<file path="config.mk">
export PLATFORM = ihp-sg13g2
export DESIGN_NAME = pim_tile_scheduler
export DESIGN_NICKNAME = d
export VERILOG_FILES = /design/src/rtl/pim_tile_scheduler.sv
export SDC_FILE = /design/constraint.sdc
export NUM_CORES = 1
export LEC_CHECK = 0
export ABC_AREA = 1
export BUFFER_PORTS_ARGS = -buffer_cell sg13g2_buf_1
export CAP_MARGIN = 20
export CORE_MARGIN = 20
export CORE_UTILIZATION = 55
export CTS_BUF_LIST = sg13g2_buf_8 sg13g2_buf_16
export CTS_CLUSTER_SIZE = 7
export DETAILED_ROUTE_END_ITERATION = 7
export PLACE_DENSITY_LB_ADDON = 0.05
export SYNTH_ARGS = -nofsm -noshare
export SYNTH_HDL_FRONTEND = slang
export SYNTH_SLANG_ARGS = --single-unit
</file>
<file path="constraint.sdc">
create_clock -name i_clk -period 2.1 [get_ports i_clk]
set_clock_uncertainty 0.1 [all_clocks]
set_input_delay 0.315 -clock i_clk [delete_from_list [all_inputs] [get_ports i_clk]]
set_output_delay 0.315 -clock i_clk [all_outputs]
set_load 0.02 [all_outputs]
</file>
<file path="src/rtl/pim_tile_scheduler.sv">
// Per-unit dispatch/accumulate scheduler for tiled PIM matrix multiply: each unit walks its
// K-slices (skipping zero-product ones), accumulates results, and one done pulse ends the run.
module pim_tile_scheduler #(
  parameter int unsigned  WIDTH      = 16,
  parameter int unsigned  NUM_UNITS  = 4,
  parameter int unsigned  TILE_ELEMS = 4,
  parameter int unsigned  NUM_SLICES = 4,
  parameter bit           SKIP_EN    = 1'b1,
  localparam int unsigned SW         = (NUM_SLICES > 1) ? $clog2(NUM_SLICES) : 1,
  localparam int unsigned CW         = $clog2(NUM_UNITS * NUM_SLICES + 1),
  localparam int unsigned DW         = NUM_UNITS * TILE_ELEMS * WIDTH
) (
  input  logic                            i_clk,
  input  logic                            i_rst_n,
  input  logic                            i_start,
  input  logic                            i_accumulate,
  input  logic [NUM_UNITS*NUM_SLICES-1:0] i_zero_mask,
  output logic [NUM_UNITS-1:0]            o_disp_valid,
  output logic [NUM_UNITS*SW-1:0]         o_disp_slice,
  input  logic [NUM_UNITS-1:0]            i_disp_ready,
  input  logic [NUM_UNITS-1:0]            i_res_valid,
  input  logic [DW-1:0]                   i_res_data,
  output logic [DW-1:0]                   o_acc_out,
  output logic                            o_busy,
  output logic                            o_done,
  output logic [CW-1:0]                   o_skip_count,
  output logic                            o_proto_err
);

  typedef enum logic [1:0] {StIdle, StIssue, StWait, StFin} unit_state_e;

  unit_state_e           r_state   [NUM_UNITS];
  unit_state_e           w_state_d [NUM_UNITS];
  logic [SW-1:0]         r_slice   [NUM_UNITS];
  logic [SW-1:0]         w_slice_d [NUM_UNITS];
  logic [NUM_SLICES-1:0] r_mask    [NUM_UNITS];

  logic [DW-1:0]        r_acc, w_acc_d;
  logic [CW-1:0]        r_skip_count, w_skip_inc;
  logic                 r_busy, r_done, r_proto_err;
  logic                 w_start, w_all_fin, w_proto_hit;
  logic [NUM_UNITS-1:0] w_skip, w_last;

  assign w_start = i_start && !r_busy;

  always_comb begin
    w_all_fin = 1'b1;
    w_skip    = '0;
    w_last    = '0;
    for (int u = 0; u < NUM_UNITS; u++) begin
      w_skip[u] = SKIP_EN && r_mask[u][r_slice[u]];
      w_last[u] = (r_slice[u] == SW'(NUM_SLICES - 1));
      if (r_state[u] != StFin) w_all_fin = 1'b0;
    end
  end

  always_comb begin
    w_acc_d     = r_acc;
    w_skip_inc  = '0;
    w_proto_hit = 1'b0;
    for (int u = 0; u < NUM_UNITS; u++) begin
      w_state_d[u] = r_state[u];
      w_slice_d[u] = r_slice[u];
      unique case (r_state[u])
        StIdle: begin
          if (w_start) begin
            w_state_d[u] = StIssue;
            w_slice_d[u] = '0;
          end
        end
        StIssue: begin
          // Skipped slices advance one per cycle and finish exactly like dispatched ones.
          if (w_skip[u]) begin
            w_skip_inc = w_skip_inc + CW'(1);
            if (w_last[u]) w_state_d[u] = StFin;
            else           w_slice_d[u] = r_slice[u] + SW'(1);
          end else if (i_disp_ready[u]) begin
            w_state_d[u] = StWait;
          end
        end
        StWait: begin
          if (i_res_valid[u]) begin
            for (int e = 0; e < TILE_ELEMS; e++) begin
              w_acc_d[(u*TILE_ELEMS+e)*WIDTH +: WIDTH] =
                r_acc[(u*TILE_ELEMS+e)*WIDTH +: WIDTH] +
                i_res_data[(u*TILE_ELEMS+e)*WIDTH +: WIDTH];
            end
            if (w_last[u]) begin
              w_state_d[u] = StFin;
            end else begin
              w_state_d[u] = StIssue;
              w_slice_d[u] = r_slice[u] + SW'(1);
            end
          end
        end
        StFin: begin
          if (w_all_fin) begin
            w_state_d[u] = StIdle;
            w_slice_d[u] = '0;
          end
        end
        default: w_state_d[u] = StIdle;
      endcase
      if (i_res_valid[u] && (r_state[u] != StWait)) w_proto_hit = 1'b1;
    end
  end

  always_ff @(posedge i_clk or negedge i_rst_n) begin
    if (!i_rst_n) begin
      for (int u = 0; u < NUM_UNITS; u++) begin
        r_state[u] <= StIdle;
        r_slice[u] <= '0;
        r_mask[u]  <= '0;
      end
      r_acc        <= '0;
      r_skip_count <= '0;
      r_busy       <= 1'b0;
      r_done       <= 1'b0;
      r_proto_err  <= 1'b0;
    end else begin
      for (int u = 0; u < NUM_UNITS; u++) begin
        r_state[u] <= w_state_d[u];
        r_slice[u] <= w_slice_d[u];
      end
      r_done      <= w_all_fin;
      r_proto_err <= r_proto_err | w_proto_hit;
      if (r_done) begin
        r_busy       <= 1'b0;
        r_acc        <= w_acc_d;
        r_skip_count <= r_skip_count + w_skip_inc;
      end else if (w_start) begin
        for (int u = 0; u < NUM_UNITS; u++) begin
          r_mask[u] <= i_zero_mask[u*NUM_SLICES +: NUM_SLICES];
        end
        r_busy       <= 1'b1;
        r_skip_count <= '0;
        r_acc        <= i_accumulate ? w_acc_d : '0;
      end else begin
        r_acc        <= w_acc_d;
        r_skip_count <= r_skip_count + w_skip_inc;
      end
    end
  end

  always_comb begin
    o_disp_valid = '0;
    o_disp_slice = '0;
    for (int u = 0; u < NUM_UNITS; u++) begin
      o_disp_valid[u]           = (r_state[u] == StIssue) && !w_skip[u];
      o_disp_slice[u*SW +: SW]  = r_slice[u];
    end
  end

  assign o_acc_out    = r_acc;
  assign o_busy       = r_busy;
  assign o_done       = r_done;
  assign o_skip_count = r_skip_count;
  assign o_proto_err  = r_proto_err;

endmodule

</file>
==> results of run 1 <==
synthesized netlist by cell type, types with 41 or more instances:
master,count
a221oi_1,41
nand3_1,167
dfrbpq_1,296
nand2_1,626
xnor2_1,42
xor2_1,120
inv_1,305
nand2b_1,95
nand2_2,124
a21oi_1,262
o21ai_1,183
buf_1,123
nor3_1,110
nor2_1,369
nand2b_2,50
or2_1,94
cell families after synthesis:
family / share of synthesized area
compound gates: 0.1286
xor+xnor: 0.06001
simple gates: 0.3624
mux: 0.007409
buf+inv: 0.07145
flops: 0.3701
layout make-up:
cell class / instances / area (µm²)
fillers: 3527 / 20520
flip-flops and latches: 296 / 14560
repair buffers: 1091 / 8103
clock buffers: 58 / 2435
multi-input cells: 2400 / 22160
inverters: 310 / 1706
critical path, stage by stage, from the launching register on:
cell and delay (ns):
dfrbpq_2 0.20, xor2_1 0.17, buf_1 0.11, buf_1 0.07, buf_1 0.07, buf_1 0.08
buf_1 0.07, buf_1 0.07, buf_1 0.07, buf_1 0.06, buf_1 0.08, buf_1 0.09
buf_1 0.09, buf_1 0.08, buf_1 0.08, buf_1 0.08, buf_1 0.06, buf_1 0.07
buf_1 0.09, buf_1 0.09, nand2b_1 0.10, a21oi_1 0.12, nor3_2 0.09
routing by layer:
metal,vias up,GRT usage
Metal4,18,0.01117
Metal5,-,0
Metal1,12310,-
Metal3,843,0.2158
Metal2,11180,0.3293
flip-flops by register name, indices dropped and copies added (netlist names):
signal,cells
o_acc_out,256
o_busy,1
o_disp_slice,8
o_done,1
o_proto_err,1
o_skip_count,5
r_mask,16
r_state,8
repair_timing:
item,in CTS,in global routing
setup buffers,0,240
resized for setup,0,109
endpoints found under the setup margin,0,37
per-stage QoR:
stage	util	TNS, ns	hold slack (ns)	cells
after detailed placement	0.6394	-0.9384	0.1801	3857
after global routing	0.7047	-2.000	0.02244	4155
after global placement	0.6394	0	0.1767	3857
after floorplan	-	0	0.1968	3141
after CTS	0.6745	0	0.02399	3915
final	0.7047	-0.2653	0.06557	4155
report_power, final:
| part | switching, mW | internal (mW) |
|---|---|---|
| logic | 7.39 | 5.05 |
| clock network | 1.90 | 3.68 |
| registers | 1.31 | 10.3 |
worst paths after layout:
path | endpoint | slack (ns) | depth (start not counted)
max in group asynchronous | o_acc_out[42]$_DFF_PN0_ | 1.01 | 4
setup reg to reg | o_acc_out[81]$_DFF_PN0_ | -0.22 | 22
hold reg to reg | o_skip_count[4]$_DFF_PN0_ | 0.19 | 1
hold / removal | o_busy$_DFFE_PN0P_ | 0.07 | 3
min in group asynchronous | o_acc_out[227]$_DFF_PN0_ | 0.27 | 2
setup / recovery | o_acc_out[81]$_DFF_PN0_ | -0.22 | 22
==> flow_summary.yaml, run 1 <==
worst_setup_path:
  crit_required_ns: 2.21
  worstSetupStartpointType: "flop"
  worstSetupPathType: "reg -> reg"
  critical_path.startpoint: "o_acc_out[81]$_DFF_PN0_"
  arrival_ns: 2.43
  reg2reg_from: "o_acc_out[81]$_DFF_PN0_"
  end_kind: "flop"
  cp_max_fo: 4
sta:
  drv_slew: 0
  period_share: 1.104
  worst_slew_pin_slew_ns: 0.3154
  setup_ws_ns: -0.2181
  rsz0062_at_grt: "true"
  setup_viol: 3
  drv_fanout: 0
  slew-limit-headroom: 0.8742
  max_freq_mhz: 431.4
  hold_viol: 0
  timing.final.crit_period_ns: 2.318
finish:
  final_common_cell: "buf_1"
  final_nets: 4435
  finish.instance_area_um2: 48960
  area_growth_pct: 24.96
  n_antenna_cell: 0
  layout_common_cells: "buf_1 (1054), nand2_1 (580), nor2_1 (354)"
  layout-drive-gt1-share: 0.09483
synth:
  syn_avg_cell_area_um2: 12.47
  synthTopCellsByArea: "dfrbpq_1 (37%), nand2_1 (12%), nor2_1 (6.8%)"
  yosysWarnings: 1
  synthesis.nets: 3425
  synth.top_cell.area_share: 0.3701
  syn_inst: 3141
  ys_types: 33
  yosys_most_used_dff: "dfrbpq_1"
  netlist_area_um2: 39180
  ys_ff_latch: 296
  yosysTopAreaCell: "dfrbpq_1"
  yosysSeqAreaShare: 0.3701
global_route:
  grt_pass1_wl_um: 151700
  track_usage: 0.1359
  grt.overflow.total: 0
  grt_antenna_before_repair: 0
  first_global_vias: 22300
  grt_max_degree: 9
run:
  maxCapViolCount: 0
die:
  rows: 69
  die_area_um2: 94190
  start_util: 0.5639
  tap_cells: 0
  pin_count: 560
  die_h_um: 306.9
  die_x_um: 306.9
  coreArea_um2: 69480
drt:
  metal2Wirelength_um: 53680
  vias_per_cell: 5.861
  wirelength_um: 106900
  detail-route-antenna-nets: 0
  vias: 24350
  drt-initial-drc-count: 1497
  wl_metal3_um: 45780
  drcViolationCount: 0
  highest_layer: "Metal5"
  wl_metal4_um: 7298
  firstDrtPassIters: 5
  avgRoutedWirePerCell_um: 25.73
cts:
  cts.sinks: 296
  clockBufferDepth: 3
  cts_tree: "built"
  cts-root-buf: "buf_8"
  numCtsBuffers: 52
  postCtsHoldBufs: 0
  clock_latency_ns: 0.35
  path_clk_slew_ns: 0.03
  htreeDepth: 3
placed_design:
  finalWeightedCongestion: 0.6088
  dp_hpwl_um: 84830
  place_area_um2: 44430
  io_buffers: 559
  dp_slack_ns: -0.08484
hold_path:
  hold_class: "in -> reg"
  holdCritStartpoint: "i_start"
run_status:
  status: "finished, violations left"
  violations: "setup timing"
power:
  p_leak_nw: 1572
  peakVddDrop_mv: 16.75
  power.density_nw_per_um2: 606.2
  totalPowerFinal_mw: 29.68
No activity file was read; power rests on OpenSTA's default activity.
==> run 2, diff against run 1 <==
- CELL_PAD_IN_SITES_DETAIL_PLACEMENT: not set -> 1
- CELL_PAD_IN_SITES_GLOBAL_PLACEMENT: not set -> 1
- CORE_UTILIZATION: 55 -> 42
- SETUP_SLACK_MARGIN: not set -> 0.15
==> flow_summary.yaml, run 2 (same netlist as run 1, synthesis figures left out) <==
power:
  p_sw_frac: 0.3749
  power_frac_seq: 0.346
  switching_power_mw: 12.75
  power.density_nw_per_um2: 615.8
  power_frac_clock: 0.178
  totalPowerFinal_mw: 34.02
  peakVddDrop_mv: 17.12
  p_int_mw: 21.27
  pwr-share-comb: 0.476
  p_leak_nw: 2071
global_route:
  grt_antenna_before_repair: 0
  grt_max_degree: 9
  grt_pass1_wl_um: 199100
  grt.overflow.total: 0
  track_usage: 0.1424
  first_global_vias: 27150
drt:
  detail-route-antenna-nets: 0
  drcViolationCount: 0
  metal2Wirelength_um: 77850
  wl_metal3_um: 57490
  drt-initial-drc-count: 1808
  wirelength_um: 146800
  wl_metal4_um: 11240
  vias: 28100
  vias_per_cell: 5.853
  firstDrtPassIters: 5
  avgRoutedWirePerCell_um: 30.57
sta:
  slew-limit-headroom: 0.7991
  worst_slew_pin_slew_ns: 0.5037
  setup_ws_ns: -0.4346
  timing.final.crit_period_ns: 2.535
  max_freq_mhz: 394.5
  drv_fanout: 0
  rsz0062_at_grt: "true"
  hold_ws_ns: 0.1212
  drv_slew: 0
  setup_viol: 52
  period_share: 1.207
  hold_viol: 0
worst_setup_path:
  worstSetupStartpointType: "flop"
  cp_max_fo: 3
  cpLargestDelayFamily: "buffers and inverters"
  worstSetupPathType: "reg -> out"
  path_buf_inv: 20
  cp_slowest_stage_delay_ns: 0.21
  arrival_ns: 2.12
  cpMaxStageDelayCell: "dfrbpq_2"
  end_kind: "primary output"
  path_cells: "buf_1 > buf_1 > buf_1 > buf_1 > buf_1 > buf_1 > buf_1 > buf_1 > buf_1 > buf_1 > buf_1 > buf_1 > buf_1 > buf_1 > buf_1 > buf_1 > buf_1 > buf_1 > buf_1 > buf_2"
  crit_required_ns: 1.68
  cpMostUsedCell: "buf_1"
cts:
  clockBufferDepth: 3
  numCtsBuffers: 52
  cts_tree: "built"
  cts-root-buf: "buf_16"
  path_clk_slew_ns: 0.02
  cts.sinks: 296
  htreeDepth: 3
  clock_latency_ns: 0.29
finish:
  area_growth_pct: 41.01
  final_common_cell: "buf_1"
  layout_common_cells: "buf_1 (1512), nand2_1 (515), nor2_1 (336)"
  largest_reg_flops: 256
  final_nets: 5081
  n_antenna_cell: 0
  layoutNonFillerInstCount: 4801
  finish.instance_area_um2: 55250
  layout-drive-gt1-share: 0.1529
placed_design:
  io_buffers: 559
  finalWeightedCongestion: 0.5785
  dp_slack_ns: -0.1479
  place_area_um2: 45080
  placed_cells: 3917
  dp_hpwl_um: 98050
run_status:
  violations: "setup timing"
  status: "finished, violations left"
die:
  pin_count: 560
  start_util: 0.4251
  die_h_um: 345.4
  coreArea_um2: 92170
  die_x_um: 345.4
  rows: 80
  tap_cells: 0
  die_area_um2: 119300
run:
  maxCapViolCount: 0
hold_path:
  hold_class: "in -> reg"
[run 2: changes by cell type in the layout (fill, tap and decap cells not counted), sizes merged]
cell  before   now
buf     1149  1795
[run 2: per-layer routing]
| metal | track usage | share of wire | vias to the layer above |
|---|---|---|---|
| Metal1 | - | - | 13610 |
| Metal2 | 0.3618 | 0.53 | 13410 |
| Metal3 | 0.2082 | 0.39 | 1069 |
| Metal4 | 0.01654 | 0.077 | 18 |
| Metal5 | 0 | 0.0012 | - |
[run 2: cell type report]
class | instances | area, µm²
fillers | 7021 | 36920
multi-input cells | 2400 | 22830
flip-flops and latches | 296 | 14570
repair buffers | 1737 | 13500
clock buffers | 58 | 2631
inverters | 310 | 1716
[run 2: final timing paths]
check / start / end / slack, ns / cells past startpoint
max reg2reg: o_acc_out[0]$_DFF_PN0_ / o_acc_out[2]$_DFF_PN0_ / -0.33 / 25
max: o_acc_out[0]$_DFF_PN0_ / o_acc_out[0] / -0.43 / 20
min: i_zero_mask[5] / r_mask[9]$_DFFE_PN0P_ / 0.12 / 2
min reg2reg: o_done$_DFF_PN0_ / o_busy$_DFFE_PN0P_ / 0.20 / 1
min in group asynchronous: i_rst_n / o_acc_out[210]$_DFF_PN0_ / 0.63 / 2
max in group asynchronous: i_rst_n / o_acc_out[170]$_DFF_PN0_ / 0.81 / 4
[run 2: what timing repair did]
item                       in CTS  in global routing
setup buffers                 574                252
pin swaps                      56                126
setup endpoints to repair      36                115
gates resized for setup        61                374
hold endpoints to repair        0                  0
gates cloned                    0                  0
hold buffers                    0                  0
[run 2: power by group through the flow]
stage	combinational (mW)	clock [mW]	sequential, mW
2_1_floorplan	6.98	0	12.3
4_1_cts	13.6	6.03	11.7
3_5_place_dp	11.7	0	11.7
5_1_grt	17.6	6.27	12.0
3_3_place_gp	11.2	0	11.6
6_report	16.2	6.05	11.8
[run 2: per-stage QoR]
stage	utilization	setup TNS (ns)
after floorplan	-	0
after global placement	0.4890	-0.1057
after detailed placement	0.4890	-2.365
after CTS	0.5645	0
after global routing	0.5994	-15.34
final	0.5994	-5.318
==> run 3, diff against run 2 <==
- CORE_UTILIZATION: 42 -> 45
- clock period: 2.1 -> 3.05 ns (I/O delays scaled with it)
==> flow_summary.yaml, run 3 (same netlist as run 1, synthesis figures left out) <==
run_status:
  status: "completed"
hold_path:
  hold_class: "reg -> reg"
  holdCritStartpoint: "o_skip_count[4]$_DFF_PN0_"
die:
  tap_cells: 0
  die_area_um2: 112300
  rows: 77
  die_x_um: 335.1
  pin_count: 560
  die_h_um: 335.1
  coreArea_um2: 85780
  start_util: 0.4568
power:
  p_leak_nw: 2308
  power_frac_seq: 0.404
  pwr-share-comb: 0.389
  power.density_nw_per_um2: 429.7
  p_sw_frac: 0.3579
  peakVddDrop_mv: 23.10
  switching_power_mw: 7.101
  p_int_mw: 12.74
  power_frac_clock: 0.207
  totalPowerFinal_mw: 19.84
worst_setup_path:
  critical_path.startpoint: "i_res_data[176]"
  end_kind: "flop"
  cp_max_fo: 4
  timing.rr.end: "o_skip_count[4]$_DFF_PN0_"
  crit_required_ns: 3.11
  arrival_ns: 2.26
  reg2reg_slack_ns: 0.86
  worstSetupPathType: "in -> reg"
  crit_end: "o_acc_out[190]$_DFF_PN0_"
  worstSetupStartpointType: "input pin"
  r2r_cells: 22
  reg2reg_from: "o_disp_slice[2]$_DFFE_PN0P_"
placed_design:
  place_area_um2: 43540
  io_buffers: 559
  dp_hpwl_um: 94590
  finalWeightedCongestion: 0.5979
drt:
  wl_metal4_um: 3253
  drcViolationCount: 0
  wl_metal3_um: 49190
  vias: 22550
  vias_per_cell: 5.918
  wirelength_um: 113100
  drt-initial-drc-count: 1289
  avgRoutedWirePerCell_um: 29.68
  firstDrtPassIters: 5
  detail-route-antenna-nets: 0
  metal2Wirelength_um: 60540
cts:
  htreeDepth: 3
  clockBufferDepth: 3
  postCtsHoldBufs: 0
  cts_setup_buffers: 0
  clock_latency_ns: 0.29
  cts-root-buf: "buf_16"
  cts.sinks: 296
  cts_resized: 0
  path_clk_slew_ns: 0.02
  numCtsBuffers: 52
  cts_tree: "built"
finish:
  n_antenna_cell: 0
  final_nets: 4090
  finish.instance_area_um2: 46170
  final_common_cell: "buf_1"
  layout_common_cells: "buf_1 (737), nand2_1 (626), nor2_1 (369)"
  layout-drive-gt1-share: 0.06824
  area_growth_pct: 17.84
  largest_reg_flops: 256
global_route:
  first_global_vias: 23290
  track_usage: 0.1277
  grt_pass1_wl_um: 168100
  grt_max_degree: 9
  grt.overflow.total: 0
  grt_antenna_before_repair: 0
run:
  maxCapViolCount: 0
sta:
  slew-limit-headroom: 0.8056
  drv_fanout: 0
  hold_ws_ns: 0.1869
  drv_slew: 0
  rsz0062_at_grt: "false"
  max_freq_mhz: 453.8
  hold_viol: 0
  worst_slew_pin_slew_ns: 0.4874
  timing.final.crit_period_ns: 2.204
  period_share: 0.7225
  setup_tns_ns: 0
  setup_viol: 0
==> run 3: changes by cell type in the layout (fill, tap and decap cells not counted), sizes merged <==
| cell | delta |
|---|---|
| buf | -991 |
==> run 3: layer usage <==
layer   up-vias  share of wire  track usage
Metal3      401           0.44       0.1998
Metal1    11630              -            -
Metal5        -        0.00066            0
Metal2    10510           0.54       0.3213
Metal4        4          0.029     0.002124
==> run 3: worst min path at each step <==
| stage | endpoint | slack, ns | depth (start not counted) |
|---|---|---|---|
| after global routing | o_skip_count[4]$_DFF_PN0_ | 0.21 | 1 |
| after CTS | o_skip_count[4]$_DFF_PN0_ | 0.19 | 1 |
| after detailed placement | o_skip_count[4]$_DFF_PN0_ | 0.18 | 1 |
| final | o_skip_count[4]$_DFF_PN0_ | 0.19 | 1 |
| after floorplan | r_mask[14]$_DFFE_PN0P_ | 0.20 | 1 |
| after global placement | o_skip_count[4]$_DFF_PN0_ | 0.17 | 1 |
==> run 3: area by class of cell <==
| class | count | area [µm²] |
|---|---|---|
| fill | 6441 | 39610 |
| multi-input combinational | 2400 | 21880 |
| sequential | 296 | 14500 |
| timing repair buffer | 746 | 5461 |
| clock buffer | 58 | 2631 |
| inverter | 310 | 1696 |
==> run 3: through the flow <==
step	cells	setup slack, ns	util
floorplan	3141	1.005	-
global placement	3752	0.7257	0.5076
detailed placement	3752	0.6313	0.5076
CTS	3810	0.8746	0.5382
global route	3810	0.6483	0.5382
finish	3810	0.8464	0.5382
==> run 3: power by group through the flow <==
stage          Sequential [mW]  Clock (mW)  Combinational, mW
2_1_floorplan             8.49           0               4.80
3_3_place_gp              7.97           0               7.36
3_5_place_dp              8.03           0               7.68
4_1_cts                   8.01        4.14               7.73
5_1_grt                   8.15        4.29               8.54
6_report                  8.01        4.11               7.71
==> run 3: worst max-delay path, cell delays in order <==
cell	delay, ns
buf_1	0.08
nand2_2	0.09
o21ai_1	0.17
nand2_2	0.09
nand2_2	0.05
nand2_2	0.06
nand3_1	0.06
nand3_1	0.15
nand2_1	0.07
nand2b_1	0.08
nand3_1	0.06
nand2_2	0.08
nor3_1	0.15
or2_1	0.14
nand2_1	0.05
nand2b_1	0.06
nand2_1	0.07
nand2b_1	0.05
nand2_1	0.07
nor2_1	0.07
nor2_1	0.05
a21oi_1	0.07
